### src/rtl/gaussian_pkg.sv
// Shared types and sizing helpers for the binomial Gaussian kernel generator.
package gaussian_pkg;

  typedef enum logic [1:0] {IDLE, BUILD, STREAM} kgen_state_t;

  localparam int DEF_MAX_SIZE = 7;
  localparam int DEF_FRAC_W   = 16;

  function automatic int sz_width(input int max_size);
    return $clog2(max_size + 1);
  endfunction

  // C(n,k) for n <= MAX_SIZE-1 never exceeds 2^(MAX_SIZE-1)-1 in the supported range.
  function automatic int bin_width(input int max_size);
    return max_size - 1;
  endfunction

  function automatic logic is_valid_size(input int n, input int max_size);
    return n[0] && (n >= 3) && (n <= max_size);
  endfunction

endpackage

### src/rtl/binomial_row_gen.sv
// Pascal-triangle row builder: one row per step, entries 1..n updated in parallel.
module binomial_row_gen
  import gaussian_pkg::*;
#(
  parameter int MAX_SIZE = DEF_MAX_SIZE,
  parameter int SZ_W     = sz_width(MAX_SIZE),
  parameter int BIN_W    = bin_width(MAX_SIZE)
) (
  input  logic                              clk,
  input  logic                              reset,
  input  logic                              clear,
  input  logic                              step,
  input  logic [SZ_W-1:0]                   n,
  output logic [MAX_SIZE-1:0][BIN_W-1:0]    bin
);

  always_ff @(posedge clk or negedge reset) begin
    if (!reset) begin
      bin <= '0;
    end else if (clear) begin
      bin    <= '0;
      bin[0] <= BIN_W'(1);
    end else if (step) begin
      // Non-blocking reads of bin[k-1] see the previous row, so all k update together.
      for (int k = 1; k < MAX_SIZE; k++) begin
        if (k <= int'(n)) bin[k] <= bin[k] + bin[k-1];
      end
    end
  end

endmodule

### src/rtl/gaussian_kernel_gen.sv
// Streams an odd NxN binomial Gaussian kernel, row-major, as Q0.FRAC_W coefficients
// whose sum is exactly 2^FRAC_W.
module gaussian_kernel_gen
  import gaussian_pkg::*;
#(
  parameter int MAX_SIZE = DEF_MAX_SIZE,
  parameter int FRAC_W   = DEF_FRAC_W,
  parameter int SZ_W     = sz_width(MAX_SIZE)
) (
  input  logic              clk,
  input  logic              reset,
  input  logic              start,
  input  logic              abort,
  input  logic [SZ_W-1:0]   size_cfg,
  output logic              busy,
  output logic              cfg_err,
  output logic              coef_valid,
  input  logic              coef_ready,
  output logic [FRAC_W-1:0] coef_data,
  output logic [SZ_W-1:0]   coef_row,
  output logic [SZ_W-1:0]   coef_col,
  output logic              coef_last,
  output logic              done
);

  localparam int BIN_W = bin_width(MAX_SIZE);
  localparam int SH_W  = $clog2(FRAC_W + 1);

  if (FRAC_W < 2 * (MAX_SIZE - 1)) begin : g_bad_frac
    $error("gaussian_kernel_gen: FRAC_W must be >= 2*(MAX_SIZE-1)");
  end
  if (MAX_SIZE < 3 || MAX_SIZE > 9 || MAX_SIZE % 2 == 0) begin : g_bad_size
    $error("gaussian_kernel_gen: MAX_SIZE must be odd, 3..9");
  end

  kgen_state_t                     state;
  logic [SZ_W-1:0]                 n_r, bld_cnt, row, col;
  logic [MAX_SIZE-1:0][BIN_W-1:0]  bin;
  logic                            ok_size, clear, step, xfer, at_last;
  logic [2*BIN_W-1:0]              prod;
  logic [SH_W-1:0]                 shamt;
  logic [FRAC_W-1:0]               scaled;

  assign ok_size = is_valid_size(int'(size_cfg), MAX_SIZE);
  assign clear   = (state == IDLE) && start && !abort && ok_size;
  assign step    = (state == BUILD) && (bld_cnt != n_r);
  assign xfer    = coef_valid && coef_ready;
  assign at_last = (row == n_r) && (col == n_r);

  binomial_row_gen #(.MAX_SIZE(MAX_SIZE), .SZ_W(SZ_W), .BIN_W(BIN_W)) u_bin (
    .clk   (clk),
    .reset (reset),
    .clear (clear),
    .step  (step),
    .n     (n_r),
    .bin   (bin)
  );

  // C(n,i)*C(n,j) sums to 4^n over the kernel, so a left shift by FRAC_W-2n normalises exactly.
  assign prod   = (2*BIN_W)'(bin[row]) * (2*BIN_W)'(bin[col]);
  assign shamt  = SH_W'(FRAC_W - 2 * int'(n_r));
  assign scaled = FRAC_W'(prod) << shamt;

  assign busy      = (state != IDLE);
  assign coef_data = coef_valid ? scaled : '0;
  assign coef_row  = row;
  assign coef_col  = col;
  assign coef_last = coef_valid && at_last;

  always_ff @(posedge clk or negedge reset) begin
    if (!reset) begin
      state      <= IDLE;
      n_r        <= '0;
      bld_cnt    <= '0;
      row        <= '0;
      col        <= '0;
      coef_valid <= 1'b0;
      done       <= 1'b0;
      cfg_err    <= 1'b0;
    end else begin
      done    <= 1'b0;
      cfg_err <= 1'b0;
      if (abort && state != IDLE) begin
        state      <= IDLE;
        coef_valid <= 1'b0;
        row        <= '0;
        col        <= '0;
      end else begin
        case (state)
          IDLE: begin
            if (start && !abort) begin
              if (ok_size) begin
                n_r     <= size_cfg - SZ_W'(1);
                bld_cnt <= '0;
                state   <= BUILD;
              end else begin
                cfg_err <= 1'b1;
              end
            end
          end
          BUILD: begin
            // One settle cycle after the n-th step before presenting data.
            if (bld_cnt == n_r) begin
              state      <= STREAM;
              coef_valid <= 1'b1;
              row        <= '0;
              col        <= '0;
            end else begin
              bld_cnt <= bld_cnt + SZ_W'(1);
            end
          end
          STREAM: begin
            if (xfer) begin
              if (at_last) begin
                state      <= IDLE;
                coef_valid <= 1'b0;
                done       <= 1'b1;
                row        <= '0;
                col        <= '0;
              end else if (col == n_r) begin
                col <= '0;
                row <= row + SZ_W'(1);
              end else begin
                col <= col + SZ_W'(1);
              end
            end
          end
          default: state <= IDLE;
        endcase
      end
    end
  end

endmodule

### config.mk
export PLATFORM = asap7
export DESIGN_NAME = gaussian_kernel_gen
export DESIGN_NICKNAME = d
export VERILOG_FILES = /design/src/rtl/gaussian_pkg.sv /design/src/rtl/binomial_row_gen.sv /design/src/rtl/gaussian_kernel_gen.sv
export SDC_FILE = /design/constraint.sdc
export NUM_CORES = 1
export LEC_CHECK = 0
export BUFFER_PORTS_ARGS = -buffer_cell BUFx3_ASAP7_75t_R
export CELL_PAD_IN_SITES_DETAIL_PLACEMENT = 0
export CELL_PAD_IN_SITES_GLOBAL_PLACEMENT = 1
export CORE_MARGIN = 1
export CORE_UTILIZATION = 35
export CORNER = TC
export CTS_CLUSTER_DIAMETER = 25
export DETAILED_ROUTE_END_ITERATION = 8
export GPL_TIMING_DRIVEN = 0
export PLACE_DENSITY_LB_ADDON = 0.1
export SKIP_CTS_REPAIR_TIMING = 1
export SYNTH_ARGS = -nofsm -noshare
export SYNTH_HDL_FRONTEND = slang
export SYNTH_SLANG_ARGS = --single-unit
### constraint.sdc
# times in ps, capacitances in fF
create_clock -name clk -period 780 [get_ports clk]
set_input_delay 156 -clock clk [delete_from_list [all_inputs] [get_ports clk]]
set_output_delay 156 -clock clk [all_outputs]
set_load 3 [all_outputs]
==> summary.txt, run 1 <==
Status
  • Outcome: complete, but fails checks
  • Failing checks: negative setup slack

STA
  • Worst Max-Slew Pin Slew: 183 ps
  • Max Slew Vio Count: 0
  • Final worst slack: -175 ps
  • Tmin final: 955 ps
  • Final setup vio count: 12
  • Setup Skew: 4.82 ps
  • Setup TNS: -1607 ps
  • Max Fclk: 1050 MHz
  • RSZ-0062 raised after global routing: true
  • Tcrit/Tclk final: 122%
  • Hold Vio Cnt, Final: 0
  • Headroom to the max-slew limit: 43.0%

Place
  • Detailed placement HPWL: 1730 um
  • Gpl congestion: 0.559
  • Dpl cell area: 97.0 um^2
  • PortBufs: 32
  • Setup slack at placement: -153 ps

Pwr
  • Net Sw Power: 0.293 mW
  • Leakage: 94.8 nW
  • P_int: 0.314 mW
  • Max VDD drop: 2.11 mV
  • Clock power frac: 7.0%
  • Tot Pwr: 0.607 mW
  • Power Dens Cells: 5940 nW/um^2
  • Sw frac: 48.3%
  • Seq pwr share: 22.5%
  • Comb pwr share: 70.5%

Critical path
  • Crit Path Category: reg -> out
  • CP Launch Type: register
  • Worst path arrival time: 799 ps
  • CP endpoint kind: primary output
  • Crit path max fanout: 7
  • WP data required: 624 ps
  • Max stage delay on crit path: 75 ps
  • Worst-path cell chain: BUFx6f, BUFx12f, OR3x1, OA211x2, OR2x6, NOR2x2, FAx1, XOR2x2, FAx1, INVx1, FAx1, BUFx3, MAJx2, MAJx2, MAJx2, MAJx2, XNOR2x2, AO21x1, AO21x1, AO221x1, AOI211x1, BUFx3
  • Most frequent CP cell: MAJx2
  • Slowest-stage cell, CP: DFFASRHQNx1

Logic synthesis
  • Synth cell types: 52
  • Fraction of registers with async set/reset: 100%
  • Register area share after synthesis: 23.2%
  • Avg Inst Size Synth: 0.132 um^2
  • Synthesized cell area: 88.2 um^2
  • Synth Instances: 670
  • FF+latch count, synth: 54
  • Yosys warnings: 1
  • Top FF cell, synth: DFFASRHQNx1

Finish
  • Nets: 845
  • Post-route cell area: 102 um^2
  • Area delta synth->final: 15.7%
  • Antenna fix cells: 0
  • Ratio of cells with drive above 1 in the final layout: 41.8%
  • Most frequent cells in the layout: INVx1 (74), BUFx3 (71), DFFASRHQNx1 (54), TIEHIx1 (54), NOR2x1 (45)
  • Core Util, Final: 41.2%
  • Most common cell after layout, fill and taps aside: INVx1

Clock network
  • Cts bufs inserted: 5
  • Clock sinks: 54
  • Largest buffer count on any clock path: 2
  • H-tree depth: 2
  • Root Driver: BUFx4
  • Clock slew at reported path FFs: 32 ps
  • Worst-Skew Late Latency: 62 ps
  • CTS tree: built

Floorplanning
  • Core Box Area: 248 um^2
  • # rows: 58
  • DIE AREA: 320 um^2
  • Io pins: 35
  • Starting Density: 35.6%
  • Chip Height: 17.9 um
  • Die width: 17.9 um

GRT
  • M3 Resource Use GR: 17.6%
  • Largest net degree at the start of global routing: 55
  • Tot GR Track Use: 8.05%
  • Gr busiest metal: M2
  • Vias in the first global route: 5,880
  • Routing usage on M4: 0.986%
  • GR Util M2: 18.8%
  • First-pass GRT wire length: 3240 um
  • Grt ovf: 0

Route
  • Detailed router's first-iteration violation count: 109
  • Post-DR wirelength/cell: 2.36 um
  • Via count: 6,472
  • First-pass detailed-route iteration total: 4
  • Post-DRT Antenna Nets: 0
  • DRC Markers: 0
  • Post-Route WL: 2170 um
  • Via density: 7.03

Job
  • Max_cap viols: 0

Hold path
  • HP Class: reg -> reg
[flip-flops by register name (all words and copies together), names as in the netlist]
name        cells
coef_valid      1
coef_row        3
coef_col        3
state           2
bld_cnt         3
cfg_err         1
done            1
u_bin.bin      37
n_r             3
[cell usage after synthesis (3+ instances only)]
cell type | count | area share, %
AO221x1 | 4 | 0.66
AND2x2 | 42 | 4.2
AO22x1 | 4 | 0.59
AO32x1 | 7 | 0.93
BUFx2 | 18 | 1.5
BUFx3 | 7 | 0.69
BUFx6f | 9 | 1.5
INVx1 | 77 | 3.8
OR3x1 | 37 | 3.7
NOR3x1 | 3 | 0.55
DFFASRHQNx1 | 54 | 23
AO31x2 | 12 | 3.2
OAI21x1 | 21 | 2.8
AND3x1 | 22 | 2.2
OR2x2 | 22 | 2.2
NOR2x1 | 47 | 4.7
OAI22x1 | 8 | 1.3
OA21x2 | 19 | 2.2
MAJx2 | 13 | 1.9
OA211x2 | 29 | 3.8
FAx1 | 34 | 7.9
OR5x1 | 3 | 0.40
XOR2x2 | 19 | 3.5
XNOR2x2 | 30 | 5.5
AND4x1 | 5 | 0.58
XNOR2x1 | 5 | 0.99
AO21x1 | 35 | 3.5
NAND2x1 | 30 | 3.0
AO211x2 | 10 | 2.6
AOI211x1 | 5 | 0.99
AOI21x1 | 5 | 0.66
OR4x1 | 7 | 0.81
[layout make-up]
type	count	area [um^2]
flip-flops and latches	54	20.5
repair buffers	73	6.77
multi-input cells	492	59.9
well taps	116	3.38
plain buffers	38	4.40
fillers	1304	146
tie cells	56	2.45
inverters	83	3.98
clock inverters	3	0.248
clock buffers	5	0.510
[layer usage]
layer / wire length (um) / part of all wire, %
M3: 1140 / 53
M4: 104 / 4.8
M2: 882 / 41
M5: 36 / 1.7
M7: 0 / 0
M6: 0 / 0
[metrics by stage]
| step | hold slack, ps | instances |
|---|---|---|
| 2_1_floorplan | 54.8 | 724 |
| 3_3_place_gp | 56.0 | 872 |
| 3_5_place_dp | 56.5 | 872 |
| 4_1_cts | 54.9 | 880 |
| 5_1_grt | 55.4 | 920 |
| 6_report | 54.2 | 920 |
[power by group through the flow]
stage | Sequential, mW | Combinational (mW) | Clock, mW
after detailed placement | 0.141 | 0.405 | 0
after CTS | 0.139 | 0.406 | 0.0438
after global placement | 0.141 | 0.404 | 0
after global routing | 0.139 | 0.446 | 0.0456
final | 0.137 | 0.428 | 0.0424
after floorplan | 0.134 | 0.345 | 0
[worst paths after layout]
| path | startpoint | endpoint | slack, ps | cells after the start |
|---|---|---|---|---|
| max | coef_row[1] | coef_data[13] | -175 | 22 |
| max reg2reg | u_bin.bin[30] | u_bin.bin[41] | 363 | 12 |
| min | u_bin.bin[14] | u_bin.bin[14] | 54 | 1 |
| min reg2reg | u_bin.bin[14] | u_bin.bin[14] | 54 | 1 |
| max in group asynchronous | reset | u_bin.bin[40] | 620 | 1 |
| min in group asynchronous | reset | bld_cnt[2] | 112 | 1 |
[critical path, delay by kind of cell (launching register included)]
family / cells / cell delay (ps)
compound gates: 5 / 132
xor+xnor: 2 / 79
fa+ha+maj: 7 / 262
buf+inv: 5 / 116
flops: 1 / 75
simple gates: 3 / 70
[cell families after synthesis]
group	count (synthesis)	synth area share (%)
flops	54	23.2
fa+ha+maj	47	9.80
xor+xnor	54	9.90
buf+inv	122	9.15
compound gates	165	24.5
other cells	2	0.0991
simple gates	226	23.4
No activity file was read; power rests on OpenSTA's default activity.
==> run 2, diff against run 1 <==
--- a/config.mk
+++ b/config.mk
@@ -15,7 +15,6 @@
 export DETAILED_ROUTE_END_ITERATION = 8
 export GPL_TIMING_DRIVEN = 0
 export PLACE_DENSITY_LB_ADDON = 0.1
-export SKIP_CTS_REPAIR_TIMING = 1
 export SYNTH_ARGS = -nofsm -noshare
 export SYNTH_HDL_FRONTEND = slang
 export SYNTH_SLANG_ARGS = --single-unit
==> summary.txt, run 2 (same netlist as run 1, synthesis figures left out) <==
STA
  • Final setup vio count: 12
  • Tmin final: 942 ps
  • Tcrit/Tclk final: 121%
  • Headroom to the max-slew limit: 43.7%
  • Max Slew Vio Count: 0
  • Fin Hold WS: 54.1 ps
  • Max Fclk: 1060 MHz
  • Final worst slack: -162 ps
  • Worst Max-Slew Pin Slew: 180 ps
  • Setup Skew: 5.36 ps
  • Hold Vio Cnt, Final: 0
  • RSZ-0062 raised after global routing: true

Hold path
  • HP Class: reg -> reg

Finish
  • Core Util, Final: 41.7%
  • Post-route cell area: 103 um^2
  • Most frequent cells in the layout: BUFx3 (78), INVx1 (74), DFFASRHQNx1 (54), TIEHIx1 (54), NOR2x1 (45)
  • Antenna fix cells: 0
  • Ratio of cells with drive above 1 in the final layout: 42.6%
  • # fillers: 1,291
  • Most common cell after layout, fill and taps aside: BUFx3
  • Post-route non-filler standard cell count: 932
  • Max reg flops: 37
  • Largest Register: u_bin.bin
  • Nets: 857
  • Area delta synth->final: 17.1%

Status
  • Failing checks: negative setup slack
  • Outcome: complete, but fails checks

Route
  • Detailed router's first-iteration violation count: 111
  • Post-DRT Antenna Nets: 0
  • Post-DR wirelength/cell: 2.35 um
  • M3 WL: 1160 um
  • DRC Markers: 0
  • Via density: 7.04
  • First-pass detailed-route iteration total: 3
  • Post-Route WL: 2190 um
  • Highest Signal Layer: M5
  • Via count: 6,562
  • Routed length on M4: 105 um
  • Routed length on M2: 881 um

GRT
  • Tot GR Track Use: 8.23%
  • Largest net degree at the start of global routing: 55
  • Grt ovf: 0
  • First-pass GRT wire length: 3320 um
  • Vias in the first global route: 6,170

Floorplanning
  • Core Box Area: 248 um^2
  • Die width: 17.9 um
  • # rows: 58
  • DIE AREA: 320 um^2
  • Chip Height: 17.9 um
  • Starting Density: 35.6%
  • Io pins: 35

Pwr
  • Tot Pwr: 0.627 mW
  • Leakage: 96.6 nW
  • Max VDD drop: 2.10 mV
  • Power Dens Cells: 6070 nW/um^2

Clock network
  • CTS tree: built
  • Worst-Skew Late Latency: 62 ps
  • H-tree depth: 2
  • CTS hold repair buffers: 0
  • Cts bufs inserted: 5
  • Largest buffer count on any clock path: 2
  • Clock sinks: 54
  • Root Driver: BUFx4
  • Clock slew at reported path FFs: 33 ps

Critical path
  • Worst path arrival time: 786 ps
  • Crit path max fanout: 10
  • CP endpoint kind: primary output
  • WP data required: 624 ps
  • Crit Path Category: reg -> out
  • CP Launch Type: register

Place
  • Dpl cell area: 97.0 um^2
  • PortBufs: 32
  • Gpl congestion: 0.559
  • Detailed placement HPWL: 1730 um
  • Cells after DPL: 872

Job
  • Max_cap viols: 0
run 2: path summary, 6_finish.rpt:
| kind | start | endpoint | slack, ps | cells after the start |
|---|---|---|---|---|
| min reg2reg | u_bin.bin[14] | u_bin.bin[14] | 54 | 1 |
| min in group asynchronous | reset | bld_cnt[2] | 112 | 1 |
| max reg2reg | u_bin.bin[30] | u_bin.bin[41] | 365 | 12 |
| min | u_bin.bin[14] | u_bin.bin[14] | 54 | 1 |
| max | coef_row[0] | coef_data[13] | -162 | 23 |
| max in group asynchronous | reset | u_bin.bin[33] | 620 | 1 |
run 2: repair_timing:
item / CTS / global route
pin swaps: 35 / 13
resized for setup: 15 / 0
cloned: 1 / 0
setup endpoints to repair: 12 / 12
setup buffers: 50 / 4
run 2: worst max-delay path, stage by stage, from the launching register on:
cell,delay (ps)
DFFASRHQNx1,65
BUFx6f,25
BUFx6f,24
AND2x4,21
AO21x1,22
OA211x2,35
OR2x6,31
NOR2x2,13
FAx1,62
XOR2x2,47
FAx1,41
INVx1,19
FAx1,30
BUFx3,26
MAJx2,25
MAJx2,26
MAJx2,25
MAJx2,28
XNOR2x2,41
AO21x1,25
AO21x1,21
AO221x1,30
AOI211x1,15
BUFx3,23
run 2: per-stage QoR:
stage          worst slack (ps)  TNS (ps)
6_report                   -162     -1481
5_1_grt                    -192     -1842
4_1_cts                    -168     -1515
3_5_place_dp               -153     -1309
3_3_place_gp               -151     -1244
2_1_floorplan             -86.4      -534
run 2: area by class of cell:
type	instances	area, um^2	share of cell area [%]
tie cells	56	2.45	2.37
flip-flops and latches	54	20.5	19.8
well taps	116	3.38	3.27
repair buffers	85	8.00	7.75
multi-input cells	492	60.0	58.1
plain buffers	38	4.26	4.12
clock inverters	3	0.248	0.240
inverters	83	3.98	3.85
clock buffers	5	0.510	0.494
run 2: power by group:
group | leakage [nW] | switching [mW] | internal [mW]
sequential | 8.38 | 0.0379 | 0.0992
combinational | 87.3 | 0.230 | 0.218
clock | 0.878 | 0.0288 | 0.0137
run 2: routing by layer:
layer	up-vias	track usage, %
M7	-	0
M6	0	0
M5	0	1.52
M4	35	1.03
M3	274	18.2
M2	3829	18.9
M1	2424	-
==> run 3, diff against run 2 <==
--- a/config.mk
+++ b/config.mk
@@ -6,8 +6,8 @@
 export NUM_CORES = 1
 export LEC_CHECK = 0
 export BUFFER_PORTS_ARGS = -buffer_cell BUFx3_ASAP7_75t_R
-export CELL_PAD_IN_SITES_DETAIL_PLACEMENT = 0
-export CELL_PAD_IN_SITES_GLOBAL_PLACEMENT = 1
+export CELL_PAD_IN_SITES_DETAIL_PLACEMENT = 2
+export CELL_PAD_IN_SITES_GLOBAL_PLACEMENT = 2
 export CORE_MARGIN = 1
 export CORE_UTILIZATION = 35
 export CORNER = TC
==> summary.txt, run 3 (same netlist as run 1, synthesis figures left out) <==
STA
  • Max Fclk: 1060 MHz
  • RSZ-0062 raised after global routing: true
  • Final worst slack: -165 ps
  • Final setup vio count: 12
  • Max Slew Vio Count: 0
  • Fin Hold WS: 55.5 ps
  • Tcrit/Tclk final: 121%
  • Hold Vio Cnt, Final: 0
  • Worst Max-Slew Pin Slew: 223 ps
  • Headroom to the max-slew limit: 30.4%
  • Setup TNS: -1572 ps
  • Tmin final: 945 ps
  • Setup Skew: 6.46 ps

GRT
  • Grt ovf: 0
  • Largest net degree at the start of global routing: 55
  • Tot GR Track Use: 8.92%
  • Vias in the first global route: 6,461
  • First-pass GRT wire length: 3610 um

Place
  • Gpl congestion: 0.557
  • Dpl cell area: 97.0 um^2
  • Detailed placement HPWL: 1870 um
  • Setup slack at placement: -150 ps
  • PortBufs: 32

Finish
  • Antenna fix cells: 0
  • Nets: 839
  • Most common cell after layout, fill and taps aside: INVx1
  • Largest Register: u_bin.bin
  • Area delta synth->final: 15.9%
  • Post-route cell area: 102 um^2
  • Most frequent cells in the layout: INVx1 (74), BUFx3 (62), DFFASRHQNx1 (54), TIEHIx1 (54), NOR2x1 (44)
  • Max reg flops: 37
  • Ratio of cells with drive above 1 in the final layout: 41.5%

Critical path
  • R2R depth: 12
  • Crit path max fanout: 10
  • Worst-path cell chain: BUFx6f, INVx6, BUFx12f, OR3x1, OA211x2, OR2x6, BUFx6f, NOR2x2, FAx1, INVx1, FAx1, INVx1, FAx1, INVx1, FAx1, MAJx2, MAJx2, MAJx2, NOR2x1, AO21x1, XNOR2x1, AO32x1, OA21x2, BUFx6f
  • CP Launch Type: register
  • Buf+Inv Stages, Crit Path: 8
  • Reg2Reg Launch Point: u_bin.bin[30]
  • CP endpoint kind: primary output
  • Max stage delay on crit path: 64 ps
  • Worst reg2reg path endpoint: u_bin.bin[41]
  • Crit Path Category: reg -> out
  • Most frequent CP cell: FAx1
  • Slowest-stage cell, CP: DFFASRHQNx1
  • Worst path arrival time: 789 ps
  • Flop2flop setup slack: 369 ps
  • CP delay by family, top: adder cells
  • WP data required: 624 ps

Route
  • Via count: 6,564
  • M3 WL: 1290 um
  • Post-DRT Antenna Nets: 0
  • Post-DR wirelength/cell: 2.56 um
  • DRC Markers: 0
  • First-pass detailed-route iteration total: 3
  • Post-Route WL: 2340 um
  • Routed length on M2: 938 um
  • Routed length on M4: 83 um
  • Via density: 7.18
  • Detailed router's first-iteration violation count: 148

Pwr
  • Leakage: 94.6 nW
  • Power Dens Cells: 6060 nW/um^2
  • Max VDD drop: 1.61 mV
  • Sw frac: 48.5%
  • Comb pwr share: 70.2%
  • P_int: 0.319 mW
  • Tot Pwr: 0.619 mW
  • Clock power frac: 7.6%
  • Net Sw Power: 0.300 mW
  • Seq pwr share: 22.3%

Clock network
  • Cts bufs inserted: 5
  • Clock slew at reported path FFs: 35 ps
  • Clock sinks: 54
  • Worst-Skew Late Latency: 64 ps
  • H-tree depth: 2
  • CTS tree: built
  • Root Driver: BUFx4
  • CTS hold repair buffers: 0
  • Largest buffer count on any clock path: 2

Floorplanning
  • DIE AREA: 320 um^2
  • # rows: 58
  • Chip Height: 17.9 um
  • Die width: 17.9 um
  • Core Box Area: 248 um^2
  • Starting Density: 35.6%
  • Io pins: 35

Status
  • Outcome: complete, but fails checks
  • Failing checks: negative setup slack

Hold path
  • HP Class: reg -> reg
  • Hold Crit Depth: 1
  • Hold_sp: u_bin.bin[20]
  • Min-Delay Endpoint: u_bin.bin[20]

Job
  • Max_cap viols: 0
run 3: changes by cell type in the layout (fill, tap and decap cells not counted), sizes merged:
cell	change
BUF	-18
CKINVDC	+1
INV	-1
run 3: power by group through the flow:
stage	Clock (mW)	Sequential, mW	Combinational (mW)
final	0.0470	0.138	0.434
after CTS	0.0488	0.138	0.434
after global routing	0.0506	0.140	0.455
after floorplan	0	0.134	0.345
after detailed placement	0	0.142	0.409
after global placement	0	0.141	0.405
run 3: metrics by stage:
| stage | std cells | utilization, % |
|---|---|---|
| 3_5_place_dp | 872 | 39.1 |
| 4_1_cts | 908 | 41.0 |
| 3_3_place_gp | 872 | 39.1 |
| 5_1_grt | 914 | 41.3 |
| 6_report | 914 | 41.3 |
| 2_1_floorplan | 724 | - |
run 3: worst max-delay path by stage:
stage                start  cells after the start  slack (ps)            end
3_5_place_dp   coef_row[0]                     21        -150  coef_data[14]
5_1_grt        coef_row[1]                     24        -203  coef_data[14]
6_report       coef_row[0]                     24        -165  coef_data[14]
4_1_cts        coef_row[1]                     23        -174  coef_data[14]
3_3_place_gp   coef_row[0]                     21        -147  coef_data[14]
2_1_floorplan  coef_row[0]                     22         -86  coef_data[14]
run 3: routing by layer:
| metal | global-route usage (%) | vias up | share of wire (%) |
|---|---|---|---|
| M1 | - | 2389 | - |
| M2 | 20.1 | 3930 | 40 |
| M3 | 20.5 | 215 | 55 |
| M4 | 0.840 | 30 | 3.5 |
| M5 | 1.33 | 0 | 1.3 |
| M6 | 0 | 0 | 0 |
| M7 | 0 | - | 0 |
run 3: what timing repair did:
action,4_1_cts,5_1_grt
endpoints found under the setup margin,12,12
setup buffers,29,6
gates resized for setup,15,2
pin swaps,32,18
run 3: area by class of cell:
| class | instances | area, um^2 |
|---|---|---|
| tap | 116 | 3.38 |
| fill | 1519 | 146 |
| clock buffer | 5 | 0.510 |
| tie | 56 | 2.45 |
| sequential | 54 | 20.5 |
| inverter | 83 | 3.98 |
| timing repair buffer | 67 | 6.44 |
| clock inverter | 3 | 0.569 |
| multi-input combinational | 492 | 60.1 |
| buffer | 38 | 4.32 |
run 3: worst register-to-register path, stage by stage (launching register included):
cell         delay (ps)
DFFASRHQNx1          59
BUFx2                34
OR2x2                32
FAx1                 17
INVx1                18
FAx1                 25
FAx1                 29
INVx1                18
FAx1                 28
XNOR2x2              43
OR4x1                40
XOR2x2               35
AND2x2               19
